$ cat config.mk
export PLATFORM = ihp-sg13g2
export DESIGN_NAME = sipo_frame_rx_flat
export DESIGN_NICKNAME = d
export VERILOG_FILES = /design/src/rtl/sipo_frame_rx_if.sv /design/src/rtl/sipo_frame_rx.sv /design/src/flat_wrapper.sv
export SDC_FILE = /design/constraint.sdc
export NUM_CORES = 1
export LEC_CHECK = 0
export BUFFER_PORTS_ARGS = -buffer_cell sg13g2_buf_2
export CORE_AREA = 22 22 85 88
export DETAILED_ROUTE_END_ITERATION = 16
export DIE_AREA = 0 0 107 110
export PLACE_DENSITY_LB_ADDON = 0.25
export SLEW_MARGIN = 40
export SYNTH_ARGS = -nofsm -noshare
export SYNTH_HDL_FRONTEND = slang
export SYNTH_SLANG_ARGS = --single-unit
$ cat constraint.sdc
create_clock -name clk -period 0.95 [get_ports clk]
set_input_delay 0.1425 -clock clk [delete_from_list [all_inputs] [get_ports clk]]
set_output_delay 0.1425 -clock clk [all_outputs]
set_load 0.01 [all_outputs]
$ cat src/rtl/sipo_frame_rx_if.sv
// sipo_frame_rx_if
//   Bundles the serial input side and the parallel result side of the
//   frame receiver. Clock and reset stay as plain ports on the modules.
//
//   Signals:
//     start       frame-start pulse           (master -> slave)
//     bit_en      bit strobe                  (master -> slave)
//     sin         serial data                 (master -> slave)
//     dout        last good word, WIDTH bits  (slave -> master)
//     dout_valid  one-cycle update pulse      (slave -> master)
//     busy        frame in progress           (slave -> master)
//     frame_err   one-cycle bad-stop pulse    (slave -> master)
//     parity_err  one-cycle parity pulse, only with SIPO_FRAME_RX_PARITY_EN
//
//   Optional feature macro: SIPO_FRAME_RX_PARITY_EN
interface sipo_frame_rx_if #(
  parameter int WIDTH = 7
);
  logic             start;
  logic             bit_en;
  logic             sin;
  logic [WIDTH-1:0] dout;
  logic             dout_valid;
  logic             busy;
  logic             frame_err;
`ifdef SIPO_FRAME_RX_PARITY_EN
  logic             parity_err;
`endif

`ifdef SIPO_FRAME_RX_PARITY_EN
  modport master (
    output start, bit_en, sin,
    input  dout, dout_valid, busy, frame_err, parity_err
  );
  modport slave (
    input  start, bit_en, sin,
    output dout, dout_valid, busy, frame_err, parity_err
  );
`else
  modport master (
    output start, bit_en, sin,
    input  dout, dout_valid, busy, frame_err
  );
  modport slave (
    input  start, bit_en, sin,
    output dout, dout_valid, busy, frame_err
  );
`endif
endinterface

$ cat src/rtl/sipo_frame_rx.sv
// sipo_frame_rx
//   Serial-in/parallel-out frame receiver. After an accepted start it
//   collects WIDTH data bits, one per bit strobe, then samples a stop bit.
//   A good stop bit loads dout and pulses dout_valid for one cycle; a bad
//   stop bit pulses frame_err and leaves dout untouched. All outputs are
//   registered.
//
//   Ports:
//     clk   rising-edge clock
//     res   asynchronous active-low reset
//     bus   sipo_frame_rx_if.slave (start, bit_en, sin in;
//           dout, dout_valid, busy, frame_err [, parity_err] out)
//
//   Parameters:
//     WIDTH      data bits per frame (2..16)
//     MSB_FIRST  0: first data bit lands in dout[0]; 1: in dout[WIDTH-1]
//
//   Optional feature macro: SIPO_FRAME_RX_PARITY_EN
//     Adds a PARITY state after the data bits (even parity over data plus
//     parity bit) and the parity_err output.
module sipo_frame_rx #(
  parameter int WIDTH     = 7,
  parameter bit MSB_FIRST = 1'b0
) (
  input logic            clk,
  input logic            res,
  sipo_frame_rx_if.slave bus
);

  localparam int CNT_W = $clog2(WIDTH + 1);
  localparam logic [CNT_W-1:0] LAST_BIT = CNT_W'(WIDTH - 1);

  typedef enum logic [1:0] {
    IDLE   = 2'd0,
    DATA   = 2'd1,
    PARITY = 2'd2,
    STOP   = 2'd3
  } state_t;

  state_t           state, state_nxt;
  logic [CNT_W-1:0] cnt, cnt_nxt;
  logic [WIDTH-1:0] shreg, shreg_nxt;
  logic [WIDTH-1:0] dout_q, dout_nxt;
  logic             valid_q, valid_nxt;
  logic             busy_q, busy_nxt;
  logic             ferr_q, ferr_nxt;
`ifdef SIPO_FRAME_RX_PARITY_EN
  logic             perr_q, perr_nxt;
  logic             pbad, pbad_nxt;
`endif

  function automatic logic [WIDTH-1:0] shift_in(input logic [WIDTH-1:0] sr,
                                                input logic b);
    if (MSB_FIRST)
      return {sr[WIDTH-2:0], b};
    else
      return {b, sr[WIDTH-1:1]};
  endfunction

  always_comb begin
    state_nxt = state;
    cnt_nxt   = cnt;
    shreg_nxt = shreg;
    dout_nxt  = dout_q;
    valid_nxt = 1'b0;
    busy_nxt  = busy_q;
    ferr_nxt  = 1'b0;
`ifdef SIPO_FRAME_RX_PARITY_EN
    perr_nxt  = 1'b0;
    pbad_nxt  = pbad;
`endif
    // sin is only looked at under bit_en, so X on an unstrobed cycle
    // cannot reach any state.
    case (state)
      IDLE: begin
        if (bus.start) begin
          state_nxt = DATA;
          cnt_nxt   = '0;
          busy_nxt  = 1'b1;
`ifdef SIPO_FRAME_RX_PARITY_EN
          pbad_nxt  = 1'b0;
`endif
        end
      end
      DATA: begin
        if (bus.bit_en) begin
          shreg_nxt = shift_in(shreg, bus.sin);
          cnt_nxt   = cnt + CNT_W'(1);
          if (cnt == LAST_BIT) begin
`ifdef SIPO_FRAME_RX_PARITY_EN
            state_nxt = PARITY;
`else
            state_nxt = STOP;
`endif
          end
        end
      end
      PARITY: begin
`ifdef SIPO_FRAME_RX_PARITY_EN
        if (bus.bit_en) begin
          // Even parity: data bits XOR parity bit must be 0.
          pbad_nxt  = (^shreg) ^ bus.sin;
          state_nxt = STOP;
        end
`else
        state_nxt = IDLE;
`endif
      end
      STOP: begin
        if (bus.bit_en) begin
          state_nxt = IDLE;
          busy_nxt  = 1'b0;
`ifdef SIPO_FRAME_RX_PARITY_EN
          perr_nxt  = pbad;
          if (bus.sin && !pbad) begin
            dout_nxt  = shreg;
            valid_nxt = 1'b1;
          end
          ferr_nxt = ~bus.sin;
`else
          if (bus.sin) begin
            dout_nxt  = shreg;
            valid_nxt = 1'b1;
          end else begin
            ferr_nxt = 1'b1;
          end
`endif
        end
      end
      default: state_nxt = IDLE;
    endcase
  end

  always_ff @(posedge clk or negedge res) begin
    if (!res) begin
      state   <= IDLE;
      cnt     <= '0;
      shreg   <= '0;
      dout_q  <= '0;
      valid_q <= 1'b0;
      busy_q  <= 1'b0;
      ferr_q  <= 1'b0;
`ifdef SIPO_FRAME_RX_PARITY_EN
      perr_q  <= 1'b0;
      pbad    <= 1'b0;
`endif
    end else begin
      state   <= state_nxt;
      cnt     <= cnt_nxt;
      shreg   <= shreg_nxt;
      dout_q  <= dout_nxt;
      valid_q <= valid_nxt;
      busy_q  <= busy_nxt;
      ferr_q  <= ferr_nxt;
`ifdef SIPO_FRAME_RX_PARITY_EN
      perr_q  <= perr_nxt;
      pbad    <= pbad_nxt;
`endif
    end
  end

  assign bus.dout       = dout_q;
  assign bus.dout_valid = valid_q;
  assign bus.busy       = busy_q;
  assign bus.frame_err  = ferr_q;
`ifdef SIPO_FRAME_RX_PARITY_EN
  assign bus.parity_err = perr_q;
`endif

endmodule

$ cat src/flat_wrapper.sv
// flat-port wrapper written by rule: the top's interface ports become plain ports
module sipo_frame_rx_flat 
#(
  parameter int WIDTH     = 7,
  parameter bit MSB_FIRST = 1'b0
)
  (clk, res, bus_start, bus_bit_en, bus_sin, bus_dout, bus_dout_valid, bus_busy, bus_frame_err);
  sipo_frame_rx_if #(.WIDTH(WIDTH)) bus_i ();
  input logic clk;
  input logic res;
  input wire logic [$bits(bus_i.start)-1:0] bus_start;
  input wire logic [$bits(bus_i.bit_en)-1:0] bus_bit_en;
  input wire logic [$bits(bus_i.sin)-1:0] bus_sin;
  output wire logic [$bits(bus_i.dout)-1:0] bus_dout;
  output wire logic [$bits(bus_i.dout_valid)-1:0] bus_dout_valid;
  output wire logic [$bits(bus_i.busy)-1:0] bus_busy;
  output wire logic [$bits(bus_i.frame_err)-1:0] bus_frame_err;
  assign bus_i.start = bus_start;
  assign bus_i.bit_en = bus_bit_en;
  assign bus_i.sin = bus_sin;
  assign bus_dout = bus_i.dout;
  assign bus_dout_valid = bus_i.dout_valid;
  assign bus_busy = bus_i.busy;
  assign bus_frame_err = bus_i.frame_err;
  sipo_frame_rx #(.WIDTH(WIDTH), .MSB_FIRST(MSB_FIRST)) u_core (.clk(clk), .res(res), .bus(bus_i));
endmodule
==> key figures, run 1 <==
Routing
  • 1st-iter DRT viols: 14
  • Vias per cell: between 5 and 6
  • DRT antenna net count: 0
  • Vias: approximately 560
  • Final WL: around 2400 µm
  • DR WL/cell: approximately 25 µm
  • First-pass DRT Iterations: 4
  • DR DRC count: 0

Worst hold path
  • Worst hold path class: in2reg
  • Worst Hold End: u_core.bus.frame_err
  • Min-delay src: bus_sin
  • Worst hold stages: 2

Floorplan
  • Die width: 107 µm
  • Die Y: between 100 and 150 µm
  • TAP cells: 0
  • I/O Pins: 15
  • Row count: 17
  • Core Area: between 4000 and 5000 µm²
  • Initial core utilization: between 40 and 50%
  • Die footprint: 11,800 µm²

Yosys
  • Sequential area share after synthesis: between 60% and 70%
  • Synth cell types: 19
  • Compound-Gate Fraction of Synth Area: 5.82%
  • Main combinational cell family by area after synthesis: multiplexers
  • Synth Cell Area: between 1500 and 2000 µm²
  • Warnings from Yosys: 1
  • Syn Nets: 74
  • Mux cell area share after synthesis: between 15 and 20%
  • Simple-Gate Fraction of Synth Area: about 10%
  • Cell count after synthesis: 69
  • Prevailing post-synth register cell: dfrbpq_1
  • Synth Area per Inst: 23.9 µm²
  • Post-synthesis xor/xnor area fraction: 0%
  • Register bit total from synthesis: 22

Critical path
  • Reg2Reg Depth: 3
  • Slowest-stage cell, CP: dfrbpq_1
  • Crit path launch type: register
  • CP arrival: roughly 0.90 ns
  • Crit path from: u_core.state[0]
  • CP Class: reg2reg
  • Cell chain of the critical path: nand4_1, buf_2, mux2_1
  • Worst setup EP type: register
  • Crit path max-delay family: flip-flops
  • Critical R2R Launch: u_core.state[0]
  • R2R Path End: u_core.bus.dout[0]
  • CP Max Fanout: 8
  • R2R Setup Slk: ~0.13 ns
  • Worst path required time: approximately 1.0 ns
  • WP buf/inv: 1
  • CP max stage delay: about 0.27 ns

Global routing
  • Total grt overflow: 0
  • Largest net degree at the start of global routing: 9
  • GRT Total Usage: around 3.2%
  • Global-route wire length before repair: between 3000 and 4000 µm
  • Number of global-route vias before repair: 618
  • Initial antenna violation count: 0

Placement
  • Placer Congestion: 0.476
  • Detailed placement HPWL: approximately 1800 µm
  • Number of port buffers: 14
  • Placed cell area: 1790 µm²

Clock tree
  • # hold bufs at CTS: 0
  • H-tree depth: 2
  • Post-CTS Resized: 0
  • # clock sinks: 22
  • Post-CTS Setup Bufs: 0
  • Clock latency on the worst-skew pair: about 0.20 ns
  • TritonCTS clock tree: done
  • CTS Buf Count: 5
  • Clock root buffer: buf_2
  • Clock edge transition at the registers on the reported setup and hold paths: 0.06 ns
  • CTS max path bufs: 2

Finish
  • # fillers: approximately 230
  • Commonest non-fill, non-tap cell in the layout: dfrbpq_1
  • Area delta synth->final: 11.6%
  • Commonest cells after routing, fill and taps aside: dfrbpq_1, buf_2, mux2_1
  • FF+latch area: between 1000 and 1500 µm²
  • N_diodes: 0
  • Nets@finish: 99
  • Final Instance Area: between 1500 and 2000 µm²
  • Area taken by multi-input logic gates: between 500 and 600 µm²
  • Share of cells above drive strength 1: between 20% and 30%

Timing
  • Max-fanout violation count: 0
  • TNS Setup: 0 ns
  • Final setup viols: 0
  • Worst clock skew: roughly 0.0093 ns
  • Hold Vio Cnt, Final: 0
  • Worst rel slew slack: between 90 and 100%
  • Max Transition Viols Final: 0
  • Fin crit share: between 80% and 90%
  • RSZ-0062 raised after global routing: false
  • Worst Tran Pin Value: 0.162 ns
  • Max Fclk: about 1200 MHz
  • Min cycle time layout: a little over 0.8 ns

Power and ir drop
  • Peak VDD IR: 5840 µV
  • P_leak: ~150 nW
  • Pwr Density: 1530 nW/µm²
  • Total Power: about 2.8 mW

Run
  • Max cap viols: 0

Outcome
  • Status: finished clean
[synthesized netlist by cell type (2+ instances only)]
master / instances / area, µm²
dfrbpq_1: 22 / 1080
o21ai_1: 6 / 54.4
inv_1: 3 / 16.3
nor2b_1: 3 / 27.2
nand4_1: 2 / 21.8
nand3_1: 3 / 27.2
mux2_1: 14 / 254
a21oi_1: 2 / 18.1
nand2_1: 4 / 29.0
[final cells by class]
cell class                      count  share of cell area [%]
Sequential cell                    22                    58.5
Multi-Input combinational cell     42                    28.1
Timing Repair Buffer               20                    9.45
Clock buffer                        5                    2.46
Inverter                            3                   0.886
Clock inverter                      2                   0.591
[flip-flops by register name (all words and copies together) (netlist names)]
signal                 cells
u_core.shreg               7
u_core.bus.frame_err       1
u_core.bus.busy            1
u_core.state               2
u_core.bus.dout_valid      1
u_core.bus.dout            7
u_core.cnt                 3
[power by group]
part | internal (mW) | switching, mW | total, mW
Sequential | 1.77 | 0.170 | 1.94
Combinational | 0.338 | 0.230 | 0.568
Clock | 0.112 | 0.193 | 0.304
[metrics by stage]
| step | hold WS, ns | setup WS, ns | utilization (%) | cells |
|---|---|---|---|---|
| after detailed placement | 0.291 | 0.0969 | 44.2 | 87 |
| after global placement | 0.287 | 0.127 | 44.2 | 87 |
| after CTS | 0.0780 | 0.127 | 45.6 | 94 |
| after floorplan | 0.201 | 0.221 | - | 69 |
| final | 0.0847 | 0.132 | 45.6 | 94 |
| after global routing | 0.0664 | 0.0419 | 45.6 | 94 |
[routing by layer]
| metal | GRT usage, % | wire length [µm] | vias up |
|---|---|---|---|
| Metal3 | 5.16 | 1160 | 6 |
| Metal4 | 0 | 24 | 0 |
| Metal1 | - | - | 309 |
| Metal2 | 7.84 | 1200 | 242 |
| Metal5 | 0 | 0 | - |
[kinds of logic (layout without fill, tap and decap cells)]
group | count (synthesis) | count (layout)
buffers and inverters | 5 | 30
and+or+nand+nor | 18 | 18
AOI/OAI and AO/OA | 10 | 10
DFF | 22 | 22
muxes | 14 | 14
[worst max-delay path by stage]
stage,end,slack [ns],cells past startpoint
floorplan,u_core.shreg[1],0.22,4
global placement,u_core.shreg[0],0.13,4
detailed placement,u_core.shreg[6],0.1,4
CTS,u_core.bus.dout[5],0.13,3
global route,u_core.bus.dout[0],0.04,3
finish,u_core.bus.dout[0],0.13,3
No activity file was read; power rests on OpenSTA's default activity.
==> run 2: changes to the inputs <==
Settings changed: CELL_PAD_IN_SITES_DETAIL_PLACEMENT set to 0, CELL_PAD_IN_SITES_GLOBAL_PLACEMENT set to 1, PLACE_DENSITY_LB_ADDON 0.25 to 0.15.
==> run 2 against run 1 <==
  * Clock power is 3% lower
  * Register-to-register slack better by 0.02 ns
  * Combinational power is 1% lower
  * Sequential power hardly changed
  * Die area stayed put
  * Critical path type unchanged
  * Critical endpoint is now u_core.bus.dout[6]
  * Via count is 1.3% lower
  * Cell count is 1.1% lower
  * Non-clock buffer count is 1 lower
  * Largest power group unchanged
==> key figures, run 2 (synthesis results as in run 1) <==
Critical path
  • Worst path required time: 1.02 ns (about the same)
  • CP Max Fanout: 8 (unchanged)
  • Slowest-stage cell, CP: dfrbpq_1
  • R2R Path End: u_core.bus.dout[6]
  • Crit path launch type: register
  • Cell chain of the critical path: nand4_1, buf_2, mux2_1
  • WP buf/inv: 1 (unchanged)
  • CP arrival: 0.88 ns (-0.02 ns)
  • Crit path max-delay family: flip-flops
  • CP Class: reg2reg
  • Worst setup EP type: register
  • CP max stage delay: 0.26 ns (about the same)
  • Critical R2R Launch: u_core.state[0]
  • R2R Setup Slk: 0.15 ns (+0.02 ns)
  • Reg2Reg Depth: 3 (unchanged)

Power and ir drop
  • Share of total power in sequential cells: 69.4% (+0.4 points)
  • Peak VDD IR: 10,600 µV (+82%)
  • Clk pwr share: 10.5% (-0.3 points)
  • P_leak: 145 nW (-1.9%)
  • Switching part of the total: 20.7% (-0.31 points)
  • Internal power: 2.22 mW (about the same)
  • Pwr Density: 1530 nW/µm² (about the same)
  • Comb power frac: 20.0% (-0.2 points)
  • Switching power: 0.581 mW (-1.8%)

Routing
  • Final WL: 2350 µm (-1.5%)
  • DR DRC count: 0 (unchanged)
  • Vias: 550 (-1.3%)
  • Vias per cell: 5.91 (-0.19%)
  • First-pass DRT Iterations: 3 (-1)
  • DRT antenna net count: 0 (unchanged)
  • 1st-iter DRT viols: 22 (+8)
  • DR WL/cell: 25.3 µm (-0.45%)

Worst hold path
  • Min-delay src: bus_sin
  • Worst Hold End: u_core.bus.frame_err
  • Worst hold path class: in2reg
  • Worst hold stages: 2 (unchanged)

Timing
  • Fin crit share: 84.4% (-1.7 points)
  • Max Transition Viols Final: 0 (unchanged)
  • Max-fanout violation count: 0 (unchanged)
  • Min cycle time layout: 0.802 ns (-0.0165 ns)
  • Worst clock skew: 0.00672 ns (-0.00259 ns)
  • RSZ-0062 raised after global routing: false
  • Max Fclk: 1250 MHz (+2.1%)
  • Worst Tran Pin Value: 0.157 ns (-0.00534 ns)
  • Hold Vio Cnt, Final: 0 (unchanged)
  • TNS Setup: 0 ns (unchanged)
  • Final setup viols: 0 (unchanged)
  • Worst rel slew slack: 93.7% (+0.21 points)

Clock tree
  • Clock latency on the worst-skew pair: 0.19 ns (about the same)
  • TritonCTS clock tree: done
  • Clock root buffer: buf_2
  • CTS max path bufs: 2 (unchanged)
  • Clock edge transition at the registers on the reported setup and hold paths: 0.06 ns (about the same)
  • H-tree depth: 2 (unchanged)
  • Post-CTS Setup Bufs: 0 (unchanged)
  • # hold bufs at CTS: 0 (unchanged)
  • Post-CTS Resized: 0 (unchanged)
  • CTS Buf Count: 5 (unchanged)
  • # clock sinks: 22 (unchanged)

Finish
  • N_diodes: 0 (unchanged)
  • Share of cells above drive strength 1: 25.8% (+1.3 points)
  • FF+latch area: 1080 µm² (unchanged)
  • Nets@finish: 98 (-1.0%)
  • Final Instance Area: 1840 µm² (-0.30%)
  • Finished Layout Cells: 93 (-1.1%)
  • Area taken by multi-input logic gates: 519 µm² (unchanged)
  • Area delta synth->final: 11.3%
  • # fillers: 247 (+6.5%)
  • Commonest cells after routing, fill and taps aside: buf_2, dfrbpq_1, mux2_1

Global routing
  • Global-route wire length before repair: 3810 µm (unchanged)
  • Number of global-route vias before repair: 592 (-4.2%)
  • Largest net degree at the start of global routing: 9 (unchanged)
  • GRT Total Usage: 3.10% (-0.081 points)
  • Initial antenna violation count: 0 (unchanged)
  • Total grt overflow: 0 (unchanged)
  • Metal3 Use GR: 5.00% (-0.16 points)
  • Grt Metal4 use: 0% (unchanged)
  • Metal2 global-route usage: 7.68% (-0.16 points)
  • Grt peak-use layer: Metal2

Floorplan
  • TAP cells: 0 (unchanged)
  • Die footprint: 11,800 µm² (unchanged)
  • Core Area: 4040 µm² (unchanged)
  • Die width: 107 µm (unchanged)
  • Initial core utilization: 40.9% (unchanged)
  • I/O Pins: 15 (unchanged)
  • Die Y: 110 µm (unchanged)
  • Row count: 17 (unchanged)

Placement
  • Detailed placement HPWL: 1810 µm (+1.4%)
  • Placed cells: 86 (-1.1%)
  • Number of port buffers: 14 (unchanged)
  • Placed cell area: 1780 µm² (-0.30%)
  • Placer Congestion: 0.470 (-1.2%)

Outcome
  • Status: finished clean

Run
  • Max cap viols: 0 (unchanged)
==> run 2: how the worst max path moves through the flow <==
| stage | depth (start not counted) | slack, ns | to | startpoint |
|---|---|---|---|---|
| after floorplan | 4 | 0.22 | u_core.shreg[1] | u_core.state[1] |
| after global placement | 4 | 0.13 | u_core.shreg[4] | bus_bit_en |
| after detailed placement | 4 | 0.1 | u_core.shreg[4] | bus_bit_en |
| after CTS | 3 | 0.13 | u_core.bus.dout[6] | u_core.state[0] |
| after global routing | 3 | 0.06 | u_core.bus.dout[4] | u_core.state[0] |
| final | 3 | 0.15 | u_core.bus.dout[6] | u_core.state[0] |
==> run 2: worst reg2reg max path, stage by stage (launching register included) <==
cell	delay (ns)
dfrbpq_1	0.26
nand4_1	0.11
buf_2	0.16
mux2_1	0.15
==> run 2: power by group through the flow <==
stage	clock [mW]	sequential, mW	combinational (mW)
floorplan	0	1.96	0.377
detailed placement	0	1.98	0.578
finish	0.296	1.95	0.562
CTS	0.309	1.96	0.579
global placement	0	1.97	0.572
global route	0.336	1.99	0.624
==> run 2: cell type report <==
cell class                 instances  area share (%)
clock inverter                     2           0.592
multi-input combinational         42            28.2
inverter                           3           0.888
timing repair buffer              19            9.18
sequential                        22            58.6
clock buffer                       5            2.47
==> run 2: per-stage QoR <==
stage / worst slack, ns / power (mW) / hold slack, ns / utilization (%)
global placement: 0.134 / 2.55 / 0.284 / 44.1
detailed placement: 0.0988 / 2.56 / 0.293 / 44.1
global route: 0.0602 / 2.96 / 0.0788 / 45.5
CTS: 0.132 / 2.85 / 0.0842 / 45.5
floorplan: 0.221 / 2.33 / 0.201 / -
finish: 0.148 / 2.81 / 0.0928 / 45.5
==> run 2: per-layer routing <==
layer,vias up,wire length (µm)
Metal2,243,1300
Metal1,305,-
Metal3,2,1050
Metal4,0,3
Metal5,-,0
==> run 3: changes to the inputs <==
Clock period 0.95 ns to 0.8 ns, I/O delays scaled along.
==> run 3 against run 2 <==
  * Critical path depth unchanged
  * Via count up 8.9%
  * Clock power up 22%
  * Cell count up 7.5%
  * Maximum frequency up 10%
  * Flip-flop and latch count unchanged
  * Clock-buffer cell count unchanged
  * Power up 20%
  * Non-clock buffer count up 7
  * Critical endpoint is now u_core.shreg[4]
  * Largest power group unchanged
==> key figures, run 3 (synthesis results as in run 1) <==
Outcome
  • Status: finished clean

Clock tree
  • H-tree depth: 2 (unchanged)
  • CTS Buf Count: 5 (unchanged)
  • Clock edge transition at the registers on the reported setup and hold paths: 0.07 ns (about the same)
  • Clock root buffer: buf_2
  • CTS max path bufs: 2 (unchanged)
  • Clock latency on the worst-skew pair: 0.20 ns (about the same)
  • # clock sinks: 22 (unchanged)
  • TritonCTS clock tree: done

Routing
  • DR DRC count: 0 (unchanged)
  • First-pass DRT Iterations: 4 (+1)
  • Final WL: 2490 µm (+5.7%)
  • Vias per cell: 5.99 (+1.3%)
  • DR WL/cell: 24.9 µm (-1.7%)
  • Vias: 599 (+8.9%)
  • 1st-iter DRT viols: 22 (unchanged)
  • DRT antenna net count: 0 (unchanged)

Timing
  • Hold Vio Cnt, Final: 0 (unchanged)
  • Final setup viols: 0 (unchanged)
  • Worst rel slew slack: 93.9% (+0.15 points)
  • Worst clock skew: 0.00823 ns (+0.00151 ns)
  • Hold WS: 0.0567 ns (-0.0361 ns)
  • Fin crit share: 91.0% (+6.5 points)
  • Max-fanout violation count: 0 (unchanged)
  • Min cycle time layout: 0.728 ns (-0.0742 ns)
  • Max Transition Viols Final: 0 (unchanged)
  • Worst Tran Pin Value: 0.153 ns (-0.00373 ns)
  • RSZ-0062 raised after global routing: false
  • Max Fclk: 1370 MHz (+10%)
  • TNS Setup: 0 ns (unchanged)

Placement
  • Placed cells: 89 (+3.5%)
  • Placer Congestion: 0.470 (about the same)
  • Number of port buffers: 14 (unchanged)
  • Detailed placement HPWL: 1820 µm (+0.51%)

Finish
  • Area delta synth->final: 15.1%
  • Nets@finish: 105 (+7.1%)
  • Finished Layout Cells: 100 (+7.5%)
  • Share of cells above drive strength 1: 27.0% (+1.2 points)
  • # fillers: 241 (-2.4%)
  • Commonest cells after routing, fill and taps aside: buf_2, dfrbpq_1, mux2_1
  • Commonest non-fill, non-tap cell in the layout: buf_2
  • N_diodes: 0 (unchanged)

Critical path
  • CP arrival: 0.81 ns (-0.07 ns)
  • CP Max Fanout: 7 (-1)
  • Worst path required time: 0.88 ns (-0.14 ns)
  • CP max stage delay: 0.21 ns (-0.05 ns)
  • Worst setup EP type: register
  • CP Class: reg2reg
  • R2R Path End: u_core.shreg[4]
  • Slowest-stage cell, CP: dfrbpq_2
  • R2R Setup Slk: 0.07 ns (-0.08 ns)
  • Critical R2R Launch: u_core.state[1]
  • Cell chain of the critical path: nor2b_2, nand2_2, mux2_1
  • Crit path launch type: register
  • Reg2Reg Depth: 3 (unchanged)

Worst hold path
  • Worst Hold End: u_core.bus.frame_err
  • Min-delay src: bus_sin
  • Worst hold path class: in2reg
  • Worst hold stages: 2 (unchanged)

Floorplan
  • Initial core utilization: 40.9% (unchanged)
  • Die Y: 110 µm (unchanged)
  • Die footprint: 11,800 µm² (unchanged)
  • Row count: 17 (unchanged)
  • Die width: 107 µm (unchanged)
  • I/O Pins: 15 (unchanged)
  • Core Area: 4040 µm² (unchanged)
  • TAP cells: 0 (unchanged)

Power and ir drop
  • Pwr Density: 1780 nW/µm² (+16%)
  • P_leak: 143 nW (-1.4%)
  • Peak VDD IR: 7370 µV (-31%)

Global routing
  • Initial antenna violation count: 0 (unchanged)
  • Global-route wire length before repair: 3880 µm (+1.9%)
  • GRT Total Usage: 3.14% (+0.045 points)
  • Largest net degree at the start of global routing: 9 (unchanged)
  • Number of global-route vias before repair: 592 (unchanged)
  • Total grt overflow: 0 (unchanged)

Run
  • Max cap viols: 0 (unchanged)
[run 3: worst max-delay path, delay by kind of cell (launching register included)]
family	cells	cell delay (ns)
and+or+nand+nor	2	0.22
muxes	1	0.17
DFF	1	0.21
[run 3: power by group]
part	internal (mW)	switching (mW)	total, mW
clock	0.133	0.227	0.360
combinational	0.422	0.273	0.695
sequential	2.11	0.208	2.32
[run 3: cell type report]
type | count | area, µm² | share of cell area, %
multi-input combinational | 42 | 519 | 27.3
clock buffer | 5 | 45.4 | 2.39
clock inverter | 2 | 10.9 | 0.573
inverter | 3 | 16.3 | 0.860
timing repair buffer | 26 | 227 | 11.9
sequential | 22 | 1080 | 56.9
[run 3: worst max path at each step]
stage,start,end,slack (ns),cells past startpoint
3_5_place_dp,bus_bit_en,u_core.cnt[2],0.03,5
4_1_cts,u_core.state[0],u_core.bus.dout[2],0.02,3
5_1_grt,u_core.state[1],u_core.bus.dout[3],0.01,3
3_3_place_gp,u_core.state[0],u_core.bus.dout[5],0.01,3
6_report,u_core.state[1],u_core.shreg[4],0.07,3
2_1_floorplan,u_core.state[1],u_core.shreg[1],0.07,4
[run 3: per-stage QoR]
stage | utilization, % | total power, mW | setup WS, ns | area (µm²)
2_1_floorplan | - | 2.77 | 0.0706 | 1650
3_3_place_gp | 44.8 | 3.03 | 0.0140 | 1810
4_1_cts | 46.2 | 3.39 | 0.0162 | 1870
3_5_place_dp | 44.8 | 3.05 | 0.0319 | 1810
5_1_grt | 47.0 | 3.55 | 0.0108 | 1900
6_report | 47.0 | 3.38 | 0.0723 | 1900
[run 3: layer usage]
layer   wire, µm  track usage [%]  vias up
Metal5         0                0        -
Metal3      1100             4.81        7
Metal2      1370             8.13      272
Metal4        23                0        0
Metal1         -                -      320
[run 3: repair_timing]
| item | CTS | global route |
|---|---|---|
| setup buffers | 0 | 4 |
| hold endpoints to repair | 0 | 0 |
| endpoints found under the setup margin | 0 | 13 |
| resized for setup | 0 | 2 |
| hold buffers | 0 | 0 |
